$ cat src/rtl/serial_add_pkg.sv
`default_nettype none
// ============================================================================
// Module   : serial_add_pkg
// Purpose  : Shared types and constants for the serial 16-bit adder.
// Revision : 1.0  initial release
// ============================================================================
package serial_add_pkg;

  // Bits consumed per RUN cycle by the adder slice
  localparam int SLICE_W = 2;

  // Sequencer states
  typedef enum logic [1:0] {
    ST_IDLE = 2'd0,
    ST_RUN  = 2'd1,
    ST_DONE = 2'd2
  } state_t;

endpackage
`default_nettype wire

$ cat src/rtl/add_slice2.sv
`default_nettype none
// ============================================================================
// Module   : add_slice2
// Purpose  : Combinational 2-bit adder slice with carry in / carry out.
// Revision : 1.0  initial release
// ============================================================================
module add_slice2
  import serial_add_pkg::*;
(
  input  logic [SLICE_W-1:0] a,
  input  logic [SLICE_W-1:0] b,
  input  logic               ci,
  output logic [SLICE_W-1:0] s,
  output logic               c
);

  // Extend by one bit so the carry lands in the MSB of the result
  assign {c, s} = {1'b0, a} + {1'b0, b} + {{SLICE_W{1'b0}}, ci};

endmodule
`default_nettype wire

$ cat src/rtl/serial_add16.sv
`default_nettype none
// ============================================================================
// Module   : serial_add16
// Purpose  : Multi-cycle adder. Operands are accepted over a valid/ready
//            handshake, walked LSB-first through a 2-bit slice with a
//            registered carry, and the result is offered on an output
//            handshake.
// Options  : SERIAL_ADD_SUB_EN - adds the 'sub' input; sub=1 computes a-b.
// Revision : 1.0  initial release
// ============================================================================
module serial_add16
  import serial_add_pkg::*;
#(
  parameter int WIDTH = 16
) (
  input  logic             clk,
  input  logic             rst,
  input  logic             in_valid,
  output logic             in_ready,
  input  logic [WIDTH-1:0] a,
  input  logic [WIDTH-1:0] b,
  input  logic             cin,
`ifdef SERIAL_ADD_SUB_EN
  input  logic             sub,
`endif
  output logic             out_valid,
  input  logic             out_ready,
  output logic [WIDTH-1:0] sum,
  output logic             cout
);

  localparam int c_n     = WIDTH / SLICE_W;
  localparam int c_cnt_w = (c_n > 1) ? $clog2(c_n) : 1;
  localparam logic [c_cnt_w-1:0] c_last = c_cnt_w'(c_n - 1);

  state_t r_state;
  state_t w_state_next;

  logic [WIDTH-1:0]   r_a_sh;
  logic [WIDTH-1:0]   r_b_sh;
  logic               r_carry;
  logic [c_cnt_w-1:0] r_count;
  logic [WIDTH-1:0]   r_sum;
  logic               r_cout;

  logic [SLICE_W-1:0] w_s;
  logic               w_c;
  logic [WIDTH-1:0]   w_sum_next;
  logic               w_accept;
  logic               w_last;
  logic [WIDTH-1:0]   w_b_load;
  logic               w_cin_load;

  // Subtraction reuses the adder: a + ~b + 1
`ifdef SERIAL_ADD_SUB_EN
  assign w_b_load   = sub ? ~b : b;
  assign w_cin_load = sub ? 1'b1 : cin;
`else
  assign w_b_load   = b;
  assign w_cin_load = cin;
`endif

  // Handshake outputs come only from registered state (plus reset gating)
  assign in_ready  = (r_state == ST_IDLE) && !rst;
  assign out_valid = (r_state == ST_DONE);
  assign sum       = r_sum;
  assign cout      = r_cout;

  assign w_accept = in_valid && in_ready;
  assign w_last   = (r_count == c_last);

  add_slice2 u_slice (
    .a  (r_a_sh[SLICE_W-1:0]),
    .b  (r_b_sh[SLICE_W-1:0]),
    .ci (r_carry),
    .s  (w_s),
    .c  (w_c)
  );

  // Partial-result accumulator: new slice bits enter at the top, so after
  // c_n shifts the full sum is assembled LSB-first. Only the upper bits need
  // storage; the newest slice goes straight into the final result.
  generate
    if (WIDTH > SLICE_W) begin : g_sum_sh
      logic [WIDTH-SLICE_W-1:0] r_sum_sh;

      // Shift one completed slice in per RUN cycle
      always_ff @(posedge clk) begin
        if (rst) begin
          r_sum_sh <= '0;
        end else if (r_state == ST_RUN) begin
          r_sum_sh <= w_sum_next[WIDTH-1:SLICE_W];
        end
      end

      assign w_sum_next = {w_s, r_sum_sh};
    end else begin : g_sum_direct
      assign w_sum_next = w_s;
    end
  endgenerate

  // State register
  always_ff @(posedge clk) begin
    if (rst) begin
      r_state <= ST_IDLE;
    end else begin
      r_state <= w_state_next;
    end
  end

  // Next-state decode
  always_comb begin
    w_state_next = r_state;
    case (r_state)
      ST_IDLE: if (w_accept)  w_state_next = ST_RUN;
      ST_RUN:  if (w_last)    w_state_next = ST_DONE;
      ST_DONE: if (out_ready) w_state_next = ST_IDLE;
      default:                w_state_next = ST_IDLE;
    endcase
  end

  // Operand capture, slice stepping, and result latch
  always_ff @(posedge clk) begin
    if (rst) begin
      r_a_sh  <= '0;
      r_b_sh  <= '0;
      r_carry <= 1'b0;
      r_count <= '0;
      r_sum   <= '0;
      r_cout  <= 1'b0;
    end else begin
      case (r_state)
        ST_IDLE: begin
          if (w_accept) begin
            r_a_sh  <= a;
            r_b_sh  <= w_b_load;
            r_carry <= w_cin_load;
            r_count <= '0;
          end
        end
        ST_RUN: begin
          r_a_sh  <= r_a_sh >> SLICE_W;
          r_b_sh  <= r_b_sh >> SLICE_W;
          r_carry <= w_c;
          r_count <= r_count + 1'b1;
          if (w_last) begin
            r_sum  <= w_sum_next;
            r_cout <= w_c;
          end
        end
        default: ;
      endcase
    end
  end

endmodule
`default_nettype wire

$ cat config.mk
export PLATFORM = ihp-sg13g2
export DESIGN_NAME = serial_add16
export DESIGN_NICKNAME = d
export VERILOG_FILES = /design/src/rtl/serial_add_pkg.sv /design/src/rtl/add_slice2.sv /design/src/rtl/serial_add16.sv
export SDC_FILE = /design/constraint.sdc
export NUM_CORES = 1
export LEC_CHECK = 0
export BUFFER_PORTS_ARGS = -buffer_cell sg13g2_buf_2
export CORE_ASPECT_RATIO = 0.5
export CORE_MARGIN = 20
export CORE_UTILIZATION = 49
export DETAILED_ROUTE_END_ITERATION = 12
export PLACE_DENSITY = 0.81
export SKIP_CTS_REPAIR_TIMING = 1
export SYNTH_ARGS = -nofsm -noshare
export SYNTH_HDL_FRONTEND = slang
export SYNTH_HIERARCHICAL = 1
export SYNTH_SLANG_ARGS = --single-unit
$ cat constraint.sdc
create_clock -name clk -period 1.2 [get_ports clk]
set_input_delay 0.24 -clock clk [delete_from_list [all_inputs] [get_ports clk]]
set_output_delay 0.24 -clock clk [all_outputs]
set_load 0.005 [all_outputs]
$ cat ihp-sg13g2_excerpts/config.mk
# From ihp-sg13g2/config.mk (excerpt)
# The design's config.mk overrides what is set with ?=.
export DONT_USE_CELLS += \
sg13g2_lgcp_1 \
sg13g2_sighold \
sg13g2_slgcp_1 \
sg13g2_dfrbp_2
export CORE_MARGIN ?= 17.5
export PLACE_DENSITY ?= 0.65
export MIN_ROUTING_LAYER    ?= Metal2
export MAX_ROUTING_LAYER    ?= Metal5
$ cat ihp-sg13g2_excerpts/tech.lef
# From ihp-sg13g2/lef/sg13g2_tech.lef (excerpt)
LAYER Metal2
  TYPE ROUTING ;
  DIRECTION VERTICAL ;
  PITCH 0.48 ;
  WIDTH 0.20 ;
END Metal2
LAYER Metal3
  TYPE ROUTING ;
  DIRECTION HORIZONTAL ;
  PITCH 0.42 ;
  WIDTH 0.20 ;
END Metal3
LAYER Metal4
  TYPE ROUTING ;
  DIRECTION VERTICAL ;
  PITCH 0.48 ;
  WIDTH 0.20 ;
END Metal4
LAYER Metal5
  TYPE ROUTING ;
  DIRECTION HORIZONTAL ;
  PITCH 0.42 ;
  WIDTH 0.20 ;
END Metal5
# From ihp-sg13g2/lef/sg13g2_stdcell.lef (excerpt)
SITE CoreSite
  CLASS CORE ;
  SIZE 0.48 BY 3.78 ;
END CoreSite
$ cat ihp-sg13g2_excerpts/setRC.tcl
# From ihp-sg13g2/setRC.tcl (excerpt)
# kohm/um and pF/um, for estimates until the routed wires are extracted.
set_layer_rc -layer Metal2 -resistance 2.53519E-03 -capacitance 1.69121E-04
set_layer_rc -layer Metal3 -resistance 1.54329E-03 -capacitance 1.82832E-04
set_layer_rc -layer Metal4 -resistance 6.31424E-04 -capacitance 1.66454E-04
set_layer_rc -layer Metal5 -resistance 6.84051E-04 -capacitance 8.57431E-05
set_wire_rc -signal -resistance 2.07259E-03 -capacitance 1.73072E-04
set_wire_rc -clock -resistance 2.48603E-03 -capacitance 1.44812E-04
$ cat ihp-sg13g2_excerpts/cells.lib
/* Parts of the Liberty data used for synthesis and timing (excerpt, values as in the source). It
   holds, for a selection of cell families, the type with the most total area after synthesis of run
   1. Some cells of the worst setup path after synthesis of run 1 are included. Delay tables are
   given for some arcs of that path, cut to the rows and columns near its slews and loads. Where
   several tables fit an arc's edges, the slowest sets its delay; tables that set no delay on this
   path are left out. The other tables are samples, cut to their first index points. Everything else
   is left out. */
/* ihp-sg13g2/lib/sg13g2_stdcell_typ_1p20V_25C.lib */
library (sg13g2_stdcell_typ_1p20V_25C) {
  delay_model : table_lookup;
  capacitive_load_unit (1,pf);
  leakage_power_unit : "1pW";
  time_unit : "1ns";
  voltage_unit : "1V";
  nom_temperature : 25;
  nom_voltage : 1.2;
  operating_conditions (sg13g2_stdcell_typ_1p20V_25C) {
    process : 1;
    temperature : 25;
    voltage : 1.2;
  }
  power_lut_template (POWER_7x7ds1) {
    variable_1 : input_transition_time;
    variable_2 : total_output_net_capacitance;
  }
  lu_table_template (TIMING_DELAY_7x7ds1) {
    variable_1 : input_net_transition;
    variable_2 : total_output_net_capacitance;
  }
  power_lut_template (passive_POWER_7x1ds1) {
    variable_1 : input_transition_time;
  }
  cell (sg13g2_a221oi_1) {
    area : 14.5152;
    cell_leakage_power : 157.856;
    pin (Y) {
      direction : "output";
      function : "!((A1*A2)+(B1*B2)+C1)";
    }
    pin (A1) {
      direction : "input";
      capacitance : 0.00296655;
    }
    pin (A2) {
      direction : "input";
      capacitance : 0.00300247;
    }
    pin (B1) {
      direction : "input";
      capacitance : 0.00292453;
    }
    pin (B2) {
      direction : "input";
      capacitance : 0.00302059;
    }
    pin (C1) {
      direction : "input";
      capacitance : 0.0028559;
    }
  }
  cell (sg13g2_buf_4) {
    area : 14.5152;
    pin (X) {
      direction : "output";
      function : "A";
      timing () {
        related_pin : "A";
        timing_sense : positive_unate;
        timing_type : combinational;
        cell_fall (TIMING_DELAY_7x7ds1) {
          index_1 ("0.0186, 0.0966");
          index_2 ("0.001, 0.0936");
          values ( \
            "0.0624446, 0.126646", \
            "0.0998451, 0.165055" \
          );
        }
      }
    }
    pin (A) {
      direction : "input";
      capacitance : 0.00370215;
    }
  }
  cell (sg13g2_buf_8) {
    area : 23.5872;
    pin (X) {
      direction : "output";
      function : "A";
      timing () {
        related_pin : "A";
        timing_sense : positive_unate;
        timing_type : combinational;
        cell_rise (TIMING_DELAY_7x7ds1) {
          index_1 ("0.174, 0.3294");
          index_2 ("0.001, 0.1872, 0.312");
          values ( \
            "0.118276, 0.194256, 0.23788", \
            "0.153844, 0.234287, 0.277558" \
          );
        }
      }
    }
    pin (A) {
      direction : "input";
      capacitance : 0.00856578;
    }
  }
  cell (sg13g2_dfrbpq_1) {
    area : 48.9888;
    cell_leakage_power : 510.516;
    pin (Q) {
      direction : "output";
      function : "IQ";
      timing () {
        related_pin : "CLK";
        timing_sense : non_unate;
        timing_type : rising_edge;
        cell_fall (TIMING_DELAY_7x7ds1) {
          index_1 ("0.0186, 0.0966");
          index_2 ("0.001, 0.0234, 0.039");
          values ( \
            "0.154285, 0.209118, 0.243731", \
            "0.191894, 0.246853, 0.281603" \
          );
        }
      }
    }
    pin (CLK) {
      direction : "input";
      capacitance : 0.00276968;
      internal_power () {
        rise_power (passive_POWER_7x1ds1) {
          index_1 ("0.0186, 0.0966");
          values ( \
            "0.0110468, 0.0106605" \
          );
        }
      }
    }
    pin (D) {
      direction : "input";
      capacitance : 0.00141962;
    }
    pin (RESET_B) {
      direction : "input";
      capacitance : 0.00508666;
    }
    ff (IQ,IQN) {
      clear : "RESET_B'";
      clocked_on : "CLK";
      next_state : "D";
    }
  }
  cell (sg13g2_mux2_1) {
    area : 18.144;
    cell_leakage_power : 246.339;
    pin (X) {
      direction : "output";
      function : "(!S*A0)+(S*A1)";
      timing () {
        related_pin : "S";
        timing_sense : negative_unate;
        timing_type : combinational;
        when : "(A0 * !A1)";
        cell_fall (TIMING_DELAY_7x7ds1) {
          index_1 ("0.0186, 0.0966");
          index_2 ("0.001, 0.0234");
          values ( \
            "0.138607, 0.204684", \
            "0.171992, 0.237997" \
          );
        }
      }
      internal_power () {
        related_pin : "S";
        rise_power (POWER_7x7ds1) {
          index_1 ("0.0186, 0.0966");
          index_2 ("0.001, 0.0234");
          values ( \
            "0.00907677, 0.00945737", \
            "0.00898543, 0.00934673" \
          );
        }
      }
    }
    pin (A0) {
      direction : "input";
      capacitance : 0.00278055;
    }
    pin (A1) {
      direction : "input";
      capacitance : 0.00288461;
    }
    pin (S) {
      direction : "input";
      capacitance : 0.00505031;
    }
  }
  cell (sg13g2_nand2_1) {
    area : 7.2576;
    cell_leakage_power : 81.2456;
    pin (Y) {
      direction : "output";
      function : "!(A*B)";
    }
    pin (A) {
      direction : "input";
      capacitance : 0.00288593;
    }
    pin (B) {
      direction : "input";
      capacitance : 0.00297812;
    }
  }
  cell (sg13g2_nand2b_2) {
    area : 14.5152;
    pin (Y) {
      direction : "output";
      function : "!(!A_N*B)";
      timing () {
        related_pin : "A_N";
        timing_sense : positive_unate;
        timing_type : combinational;
        cell_fall (TIMING_DELAY_7x7ds1) {
          index_1 ("0.0186, 0.0966");
          index_2 ("0.001, 0.0468, 0.078");
          values ( \
            "0.0842136, 0.188233, 0.254974", \
            "0.122387, 0.226631, 0.293458" \
          );
        }
      }
    }
    pin (A_N) {
      direction : "input";
      capacitance : 0.00219968;
    }
    pin (B) {
      direction : "input";
      capacitance : 0.00561566;
    }
  }
  cell (sg13g2_nor2b_1) {
    area : 9.072;
    cell_leakage_power : 130.258;
    pin (Y) {
      direction : "output";
      function : "!(A+!B_N)";
    }
    pin (A) {
      direction : "input";
      capacitance : 0.00292348;
    }
    pin (B_N) {
      direction : "input";
      capacitance : 0.00226593;
    }
  }
  cell (sg13g2_nor3_2) {
    area : 16.3296;
    pin (Y) {
      direction : "output";
      function : "!(A+B+C)";
      timing () {
        related_pin : "B";
        timing_sense : negative_unate;
        timing_type : combinational;
        cell_rise (TIMING_DELAY_7x7ds1) {
          index_1 ("0.0186, 0.0966");
          index_2 ("0.001, 0.0468");
          values ( \
            "0.0646975, 0.269395", \
            "0.0892436, 0.298488" \
          );
        }
      }
    }
    pin (A) {
      direction : "input";
      capacitance : 0.00575969;
    }
    pin (B) {
      direction : "input";
      capacitance : 0.0057518;
    }
    pin (C) {
      direction : "input";
      capacitance : 0.00557185;
    }
  }
}
# Use of the excerpt's cells after synthesis of run 1
[synth_cells_by_type] cell="dfrbpq_1" count=69 area_um2=3380.2
[synth_cells_by_type] cell="mux2_1" count=41 area_um2=743.9
[synth_cells_by_type] cell="nor2b_1" count=63 area_um2=571.5
[synth_cells_by_type] cell="a221oi_1" count=29 area_um2=420.9
[synth_cells_by_type] cell="nand2_1" count=30 area_um2=217.7
[synth_cells_by_type] cell="buf_8" count=1 area_um2=23.6
[synth_cells_by_type] cell="nor3_2" count=1 area_um2=16.3
[synth_cells_by_type] cell="buf_4" count=1 area_um2=14.5
[synth_cells_by_type] cell="nand2b_2" count=1 area_um2=14.5
[synth_cells_by_type] cell="other types (18)" count=130 area_um2=1061.3
[synth_cells_by_type] cell="all cells" count=366 area_um2=6464.6

# Cell delays on the worst setup path before layout of run 1
# OpenSTA, ideal clock, no wires.
[synth_path_start] path_type="reg-to-reg" launch_clock_arrival_ns=0.0000
[synth_arcs] cell="dfrbpq_1" pins="CLK -> Q" edges="rise -> fall" input_transition_ns=0.0000 output_load_pF=0.0036 arc_delay_ns=0.1515 t_out_ns=0.1515
[synth_arcs] cell="buf_4" pins="A -> X" edges="fall -> fall" input_transition_ns=0.0218 output_load_pF=0.0179 arc_delay_ns=0.0757 t_out_ns=0.2272
[synth_arcs] cell="nand2b_2" pins="A_N -> Y" edges="fall -> fall" input_transition_ns=0.0288 output_load_pF=0.0194 arc_delay_ns=0.1311 t_out_ns=0.3583
[synth_arcs] cell="nor3_2" pins="B -> Y" edges="fall -> rise" input_transition_ns=0.0762 output_load_pF=0.0444 arc_delay_ns=0.2799 t_out_ns=0.6382
[synth_arcs] cell="buf_8" pins="A -> X" edges="rise -> rise" input_transition_ns=0.3079 output_load_pF=0.0510 arc_delay_ns=0.1703 t_out_ns=0.8085
[synth_arcs] cell="mux2_1" pins="S -> X" edges="rise -> fall" input_transition_ns=0.0503 output_load_pF=0.0014 arc_delay_ns=0.1534 t_out_ns=0.9620
[synth_path_end] arrival_time_ns=0.9620 required_ns=1.0782 slack_ns=0.1163

==> reports/qor.csv, run 1 <==
stage,metric,value,unit
power,post_layout_total_power,6.50,mW
finish,antenna_cells_inserted,0,
power,irDropWorstVdd,6910,uV
floorplan,die_width,202,um
critical_path,critical-path-max-stage-delay,220,ps
sta,finalHoldViolCount,0,
sta,setup-violations-final,0,
floorplan,tapcell.inserted,0,
synthesis,syn-cell-area,6460,um^2
detailed_routing,drt-wirelength-per-cell,20.7,um
critical_path,timing.critical_path.slowest_stage_cell,dfrbpq_2,
finish,final_nets,566,
detailed_routing,drt_pass1_iterations,4,
critical_path,path_delay_family,flip-flops,
synthesis,synth_sequential_area_ratio,52.3,%
floorplan,die_y,121,um
floorplan,std_cell_rows,20,
detailed_routing,totalWireLength,11.2,mm
synthesis,postSynthCellCount,366,
detailed_routing,routed_via_density,5.20,
synthesis,synth.top_cell.area_share,52.3,%
sta,fmax,921,MHz
placed_design,port-buffer-count,55,
sta,setup_repair_after_global_routing_missed_its_margin,no,
sta,timing.final.crit_share,90.5,%
clocking,h-tree-depth,4,
global_routing,grt_pass1_vias,3030,
detailed_routing,vias,2798,
finish,final_common_cell,tiehi,
synthesis,ys_seq_elements,69,
critical_path,critical_path.endpoint_type,output port,
clocking,cts-buffers-inserted,17,
power,share_clk_of_total_power,43.4,%
sta,final.setup.tns,0,ps
finish,post_layout_nonfiller_instances,538,
status,violated_checks,fanout limit,
sta,finalMaxSlewViolations,0,
power,power.density_cell_area,769,nW/um^2
clocking,clock-sinks,69,
sta,period_needed,1090,ps
sta,tightestPinTransition,242,ps
critical_path,timing.critical_path.arrival,850,ps
power,p_seq_share,50.3,%
synthesis,syn_area_per_cell,17.7,um^2
floorplan,floorplan_core_area,12300,um^2
finish,ratio_of_cells_with_drive_above_1_in_the_final_layout,15.4,%
clocking,cts_tree,done,
clocking,clkTransAtPathRegs,30,ps
floorplan,initial_utilization,52.7,%
power,power_switching,1.04,mW
critical_path,required,960,ps
finish,fin_util,69.0,%
power,p_int,5.46,mW
global_routing,grt_max_degree,17,
critical_path,cells_along_the_critical_path,"buf_1, nor3_1, buf_2",
power,leakagePower,297,nW
synthesis,synth.top_cells.by_area,"dfrbpq_1, mux2_1, nor2b_1",
critical_path,startpoint_type,flip-flop,
status,outcome,finished with violations,
critical_path,path_class,reg2out,
placed_design,dp_cells,510,
clocking,clock_tree.buffer_depth,2,
global_routing,total_global_route_track_usage,6.56,%
detailed_routing,drc,0,
global_routing,remaining_overflow_grt,0,
power,netSwitchingFraction,16.0,%
detailed_routing,detail_route.iter0.violations,126,
power,p_comb_share,6.3,%
critical_path,worst-path-buf-inv,2,
run,cap_viol_max_count,0,
global_routing,grt_first_pass_wirelength,18.2,mm
floorplan,design.die.area,24500,um^2
sta,fin_skew,4.76,ps
detailed_routing,drt.antenna.violating_nets,0,
finish,areaGrowthSynthToFinish,30.8,%
floorplan,top_level_ports,56,
sta,drv_fanout,1,
sta,holdWs,108,ps
clocking,clk_latency,290,ps
global_routing,grt_antenna_before_repair,0,
critical_path,path_max_fanout,8,
synthesis,post-synth-top-area-cell,dfrbpq_1,
min_path,hp-class,in2reg,
finish,layout.cells.most_common_list,"tiehi, dfrbpq_1, nor2b_1",
synthesis,ys.warnings.count,4,
synthesis,post_synth_num_cell_types,27,
placed_design,half_perimeter_wire_length_after_placement,8.61,mm
clocking,cell_at_the_root_of_the_clock_tree,buf_8,
placed_design,place_congestion,0.507,
sta,slew-limit-headroom,90.4,%
==> logic make-up after synthesis <==
kind of cell | synth area share [%]
AND/OR/NAND/NOR | 16.6
flip-flops | 52.3
AO/OA/AOI/OAI | 12.2
buffers and inverters | 6.40
multiplexers | 11.5
XOR/XNOR | 0.898
other | 0.112
==> power groups by stage <==
stage	combinational (mW)	clock, mW	sequential [mW]
global placement	0.395	0	3.29
finish	0.410	2.82	3.27
detailed placement	0.403	0	3.29
global route	0.458	2.97	3.27
CTS	0.407	2.87	3.27
floorplan	0.286	0	3.28
==> cells in the mapped netlist (all sizes together) <==
cell type / count
nor3: 3
tiehi: 1
a22oi: 4
dfrbpq: 69
inv: 33
nand4: 1
mux2: 41
xor2: 1
nor4: 1
nand2b: 11
a21o: 1
nor2b: 63
o21ai: 16
nand3: 1
buf: 28
or2: 7
a221oi: 29
nor2: 2
a21oi: 18
xnor2: 3
nand2: 30
nand3b: 3
==> metrics by stage <==
stage	setup slack (ps)	cell area [um^2]
floorplan	116	6960
global placement	108	7650
detailed placement	91.3	7650
CTS	51.1	8460
global route	23.6	8460
finish	114	8460
==> layer usage <==
layer / global-route usage, % / vias up / wire (um)
Metal5: 0 / - / 37
Metal4: 0.0190 / 2 / 204
Metal3: 10.3 / 47 / 4740
Metal2: 16.8 / 1184 / 6180
Metal1: - / 1565 / -
==> worst paths after layout <==
check | start | end | slack [ps] | depth (start not counted)
setup reg to reg | r_state[0] | r_b_sh[9] | 150 | 4
hold / removal | rst | r_count[1] | 110 | 2
setup / recovery | r_state[0] | in_ready | 110 | 3
hold reg to reg | g_sum_sh.r_sum_sh[13] | g_sum_sh.r_sum_sh[11] | 300 | 2
==> state kept, by name, indices dropped and copies added (netlist names) <==
register,flops
r_state,2
r_count,3
r_carry,1
r_b_sh,16
sum,16
r_a_sh,16
g_sum_sh.r_sum_sh,14
cout,1
==> layout make-up <==
class,instances,area [um^2]
clock buffer,17,749
clock inverter,11,59.9
fill,565,3810
inverter,33,180
multi-input combinational,235,2660
sequential,69,3380
tie,69,501
timing repair buffer,104,924
==> worst register-to-register path, stage by stage, from the launching register on <==
cell      delay [ps]
dfrbpq_2         220
inv_1            140
buf_1            220
mux2_1           210
a221oi_1         120
(Power assumes the default switching activity.)
==> inputs of run 2 (changes only) <==
--- a/config.mk
+++ b/config.mk
@@ -10,6 +10,7 @@
 export CORE_MARGIN = 20
 export CORE_UTILIZATION = 49
 export DETAILED_ROUTE_END_ITERATION = 12
+export GPL_TIMING_DRIVEN = 0
 export PLACE_DENSITY = 0.81
 export SKIP_CTS_REPAIR_TIMING = 1
 export SYNTH_ARGS = -nofsm -noshare
==> run 2 against run 1 <==
Clock power hardly changed; design area is 3.7% higher; the flow finishes with violations (fanout limit, setup timing); critical endpoint is now sum[6]; die area unchanged; worst hold slack improved by 50 ps.
==> reports/qor.csv, run 2 (synthesized netlist as in run 1, its figures left out) <==
stage,metric,value,unit
status,outcome,finished with violations,
status,violated_checks,"fanout limit, setup timing",
finish,antenna_cells_inserted,0,
sta,timing.final.crit_share,100,%
clocking,h-tree-depth,4,
sta,drv_fanout,1,
detailed_routing,drt-metal2-wl,6.80,mm
clocking,clock-sinks,69,
sta,setup-violations-final,3,
floorplan,top_level_ports,56,
finish,ratio_of_cells_with_drive_above_1_in_the_final_layout,18.3,%
global_routing,grt_pass1_vias,3102,
clocking,clkTransAtPathRegs,30,ps
detailed_routing,detailroute.wirelength.metal4,488,um
critical_path,critical_path.endpoint_type,flip-flop,
placed_design,half_perimeter_wire_length_after_placement,9.27,mm
critical_path,timing.critical_path.slowest_stage_cell,dfrbpq_1,
critical_path,startpoint_type,flip-flop,
critical_path,required,1380,ps
critical_path,r2r_setup_slack,-5,ps
power,power_switching,1.08,mW
clocking,clock_tree.buffer_depth,2,
placed_design,placed_area,7630,um^2
clocking,cell_at_the_root_of_the_clock_tree,buf_8,
run,cap_viol_max_count,0,
placed_design,dp_cells,513,
sta,period_needed,1200,ps
detailed_routing,routed_via_density,5.36,
detailed_routing,metal3_wirelength,5.44,mm
finish,final_instance_area,8770,um^2
global_routing,total_global_route_track_usage,6.90,%
detailed_routing,drt.antenna.violating_nets,0,
finish,fin_util,71.5,%
critical_path,timing.critical_path.arrival,1380,ps
global_routing,grt_first_pass_wirelength,19.4,mm
finish,final_common_cell,tiehi,
clocking,cts_tree,done,
power,power.density_cell_area,749,nW/um^2
clocking,clk_latency,300,ps
power,p_seq_share,49.8,%
critical_path,worst-path-buf-inv,3,
power,irDropWorstVdd,10100,uV
sta,post-route-worst-setup-slack,-4.59,ps
floorplan,tapcell.inserted,0,
sta,finalHoldViolCount,0,
placed_design,place_congestion,0.506,
min_path,hp-class,in2reg,
sta,finalMaxSlewViolations,0,
sta,fin_skew,10.9,ps
critical_path,critical-path-max-stage-delay,230,ps
floorplan,die_width,202,um
detailed_routing,detail_route.iter0.violations,164,
floorplan,std_cell_rows,20,
power,share_clk_of_total_power,43.2,%
floorplan,design.die.area,24500,um^2
finish,post_layout_nonfiller_instances,553,
floorplan,initial_utilization,52.7,%
finish,areaGrowthSynthToFinish,35.6,%
detailed_routing,drt_pass1_iterations,4,
detailed_routing,drc,0,
critical_path,path_class,reg2reg,
sta,slew-limit-headroom,91.8,%
power,post_layout_total_power,6.57,mW
detailed_routing,totalWireLength,12.7,mm
floorplan,die_y,121,um
detailed_routing,vias,2963,
power,p_comb_share,7.1,%
clocking,cts-buffers-inserted,17,
finish,final_nets,581,
critical_path,cells_along_the_critical_path,"nand2_1, nor3_2, buf_8, buf_8, buf_2, mux2_1",
global_routing,grt_antenna_before_repair,0,
power,leakagePower,282,nW
floorplan,floorplan_core_area,12300,um^2
sta,setup_repair_after_global_routing_missed_its_margin,yes,
power,netSwitchingFraction,16.4,%
global_routing,remaining_overflow_grt,0,
critical_path,path_max_fanout,8,
critical_path,cp_common_cell,buf_8,
power,p_int,5.49,mW
sta,tightestPinTransition,205,ps
sta,fmax,830,MHz
placed_design,port-buffer-count,53,
finish,layout.cells.most_common_list,"tiehi, dfrbpq_1, buf_2",
critical_path,path_delay_family,buffers and inverters,
placed_design,placement.setup.worst_slack,-515,ps
global_routing,grt_max_degree,17,
detailed_routing,drt-wirelength-per-cell,23.0,um
run 2: cell count changes in the layout (fill, tap and decap cells not counted), moves of 2 or more:
cell / change
buf_2: +6
buf_16: +3
buf_1: +2
nor2b_1: -2
buf_8: +3
nor2b_2: +2
run 2: cell type report:
type,instances,area [um^2]
flip-flops and latches,69,3380
repair buffers,91,898
fillers,561,3500
clock inverters,11,59.9
clock buffers,17,749
multi-input cells,235,2680
inverters,33,181
tie cells,69,501
plain buffers,28,316
run 2: path summary, 6_finish.rpt:
path / startpoint / endpoint / cells past startpoint
worst max-delay path: r_count[0] / sum[6] / 6
worst min-delay path: a[14] / r_a_sh[14] / 3
worst max register to register: r_count[0] / sum[6] / 6
worst min register to register: g_sum_sh.r_sum_sh[1] / g_sum_sh.r_sum_sh[1] / 2
run 2: metal layers:
metal / part of all wire [%] / global-route usage, %
Metal2: 53 / 17.4
Metal3: 43 / 11.1
Metal4: 3.8 / 0
Metal5: 0 / 0
run 2: tightest hold or removal path, stage by stage:
cell and delay (ps):
buf_2 60, nand3_1 40, a21oi_1 60
run 2: through the flow:
step / setup TNS (ps) / hold WS (ps)
3_5_place_dp: -12210 / 289
6_report: -10.8 / 158
2_1_floorplan: 0 / 276
4_1_cts: -9050 / 143
5_1_grt: -581 / 141
3_3_place_gp: -1970 / 288
run 2: power by group through the flow:
stage               logic [mW]  registers [mW]  clock network [mW]
floorplan                0.286            3.28                   0
global placement         0.383            3.29                   0
detailed placement       0.411            3.29                   0
CTS                      0.414            3.27                2.88
global route             0.511            3.27                2.96
finish                   0.464            3.27                2.83
==> inputs of run 3 (changes only) <==
--- a/config.mk
+++ b/config.mk
@@ -11,7 +11,7 @@
 export CORE_UTILIZATION = 49
 export DETAILED_ROUTE_END_ITERATION = 12
 export GPL_TIMING_DRIVEN = 0
-export PLACE_DENSITY = 0.81
+export PLACE_DENSITY_LB_ADDON = 0.08
 export SKIP_CTS_REPAIR_TIMING = 1
 export SYNTH_ARGS = -nofsm -noshare
 export SYNTH_HDL_FRONTEND = slang
==> run 3 against run 2 <==
The flow still finishes with violations (fanout limit, setup timing); via count down 2.0%; first-iteration DRC count down 28%; non-clock buffer count decreased by 6; critical endpoint is now in_ready; largest power group unchanged.
==> reports/qor.csv, run 3 (synthesized netlist as in run 1, its figures left out) <==
stage,metric,value,unit
finish,layout.cells.most_common_list,"tiehi, dfrbpq_1, buf_2, nor2b_1, inv_1",
placed_design,placed_area,7630,um^2
sta,period_needed,1210,ps
detailed_routing,drt_pass1_iterations,4,
detailed_routing,drc,0,
floorplan,die_width,202,um
global_routing,busiest_layer,Metal2,
detailed_routing,totalWireLength,12.5,mm
sta,holdWs,147,ps
sta,timing.final.crit_share,101,%
sta,final.setup.tns,-10.5,ps
global_routing,grtUsagemetal4,0,%
clocking,clock_tree.buffer_depth,2,
sta,fin_skew,5.51,ps
critical_path,timing.critical_path.arrival,970,ps
detailed_routing,drt-wirelength-per-cell,22.8,um
finish,final_instance_area,8720,um^2
clocking,cell_at_the_root_of_the_clock_tree,buf_8,
floorplan,floorplan_core_area,12300,um^2
floorplan,top_level_ports,56,
detailed_routing,routed_via_density,5.31,
clocking,clock-sinks,69,
detailed_routing,detail_route.iter0.violations,118,
finish,fillers,571,
detailed_routing,drt.antenna.violating_nets,0,
finish,ratio_of_cells_with_drive_above_1_in_the_final_layout,18.3,%
floorplan,design.die.area,24500,um^2
clocking,h-tree-depth,4,
finish,seqCellArea,3380,um^2
critical_path,path_class,reg2out,
clocking,cts-buffers-inserted,17,
global_routing,grt_first_pass_wirelength,19.4,mm
min_path,hp-class,in2reg,
finish,areaGrowthSynthToFinish,34.9,%
critical_path,path_max_fanout,8,
global_routing,remaining_overflow_grt,0,
detailed_routing,vias,2904,
sta,setup_repair_after_global_routing_missed_its_margin,yes,
placed_design,port-buffer-count,53,
global_routing,grt_antenna_before_repair,0,
global_routing,metal3_usage,11.6,%
floorplan,die_y,121,um
power,power.density_cell_area,752,nW/um^2
critical_path,startpoint_type,flip-flop,
status,violated_checks,"fanout limit, setup timing",
sta,post-route-worst-setup-slack,-10.5,ps
run,cap_viol_max_count,0,
floorplan,tapcell.inserted,0,
critical_path,path_delay_family,buffers and inverters,
global_routing,grt_max_degree,17,
clocking,clk_latency,290,ps
floorplan,initial_utilization,52.7,%
critical_path,timing.critical_path.slowest_stage_cell,dfrbpq_2,
global_routing,global_route.usage.metal2,16.9,%
sta,finalHoldViolCount,0,
placed_design,placement.setup.worst_slack,-484,ps
critical_path,critical-path-max-stage-delay,190,ps
critical_path,required,960,ps
sta,setup-violations-final,1,
finish,final_common_cell,tiehi,
finish,final_nets,575,
sta,fmax,826,MHz
finish,antenna_cells_inserted,0,
floorplan,std_cell_rows,20,
power,irDropWorstVdd,10000,uV
finish,area_of_the_multi_input_gates,2680,um^2
critical_path,critical_path.endpoint_type,output port,
placed_design,half_perimeter_wire_length_after_placement,9.33,mm
sta,finalMaxSlewViolations,0,
clocking,cts_tree,done,
global_routing,grt_pass1_vias,3157,
sta,tightestPinTransition,207,ps
status,outcome,finished with violations,
global_routing,total_global_route_track_usage,6.93,%
placed_design,place_congestion,0.528,
critical_path,cells_along_the_critical_path,"buf_8, buf_16, buf_8, buf_16, nor3_2, buf_2",
sta,slew-limit-headroom,91.8,%
power,leakagePower,285,nW
clocking,clkTransAtPathRegs,30,ps
sta,drv_fanout,1,
critical_path,worst-path-buf-inv,5,
==> run 3: power by group <==
part           internal [mW]  switching, mW
Combinational          0.235          0.230
Sequential              3.24         0.0322
Clock                   2.02          0.807
Total                   5.49           1.07
==> run 3: through the flow <==
stage / utilization [%] / instances / power, mW
3_3_place_gp: 60.7 / 487 / 3.68
4_1_cts: 68.8 / 541 / 6.54
3_5_place_dp: 62.2 / 513 / 3.70
5_1_grt: 71.1 / 547 / 6.74
2_1_floorplan: - / 434 / 3.57
6_report: 71.1 / 547 / 6.56
==> run 3: final timing paths <==
| path | from | end | slack [ps] | depth (start not counted) |
|---|---|---|---|---|
| hold / removal | a[14] | r_a_sh[14] | 150 | 3 |
| hold reg to reg | g_sum_sh.r_sum_sh[10] | g_sum_sh.r_sum_sh[8] | 300 | 2 |
| setup reg to reg | r_state[0] | r_b_sh[5] | 60 | 7 |
| setup / recovery | r_state[0] | in_ready | -10 | 6 |
==> run 3: layout make-up <==
class,count,share of cell area (%)
flip-flops and latches,69,38.8
multi-input cells,235,30.7
repair buffers,85,9.78
clock buffers,17,8.59
tie cells,69,5.74
plain buffers,28,3.60
inverters,33,2.08
clock inverters,11,0.686
==> run 3: per-layer routing <==
metal	vias to the layer above	routed length, um
Metal5	-	0
Metal4	0	188
Metal3	44	5620
Metal2	1269	6690
Metal1	1591	-
==> run 3: worst register-to-register path, stage by stage (launching register included) <==
cell	delay, ps
dfrbpq_2	190
buf_8	80
buf_16	80
inv_2	100
buf_8	110
buf_4	120
mux2_1	170
a221oi_1	140
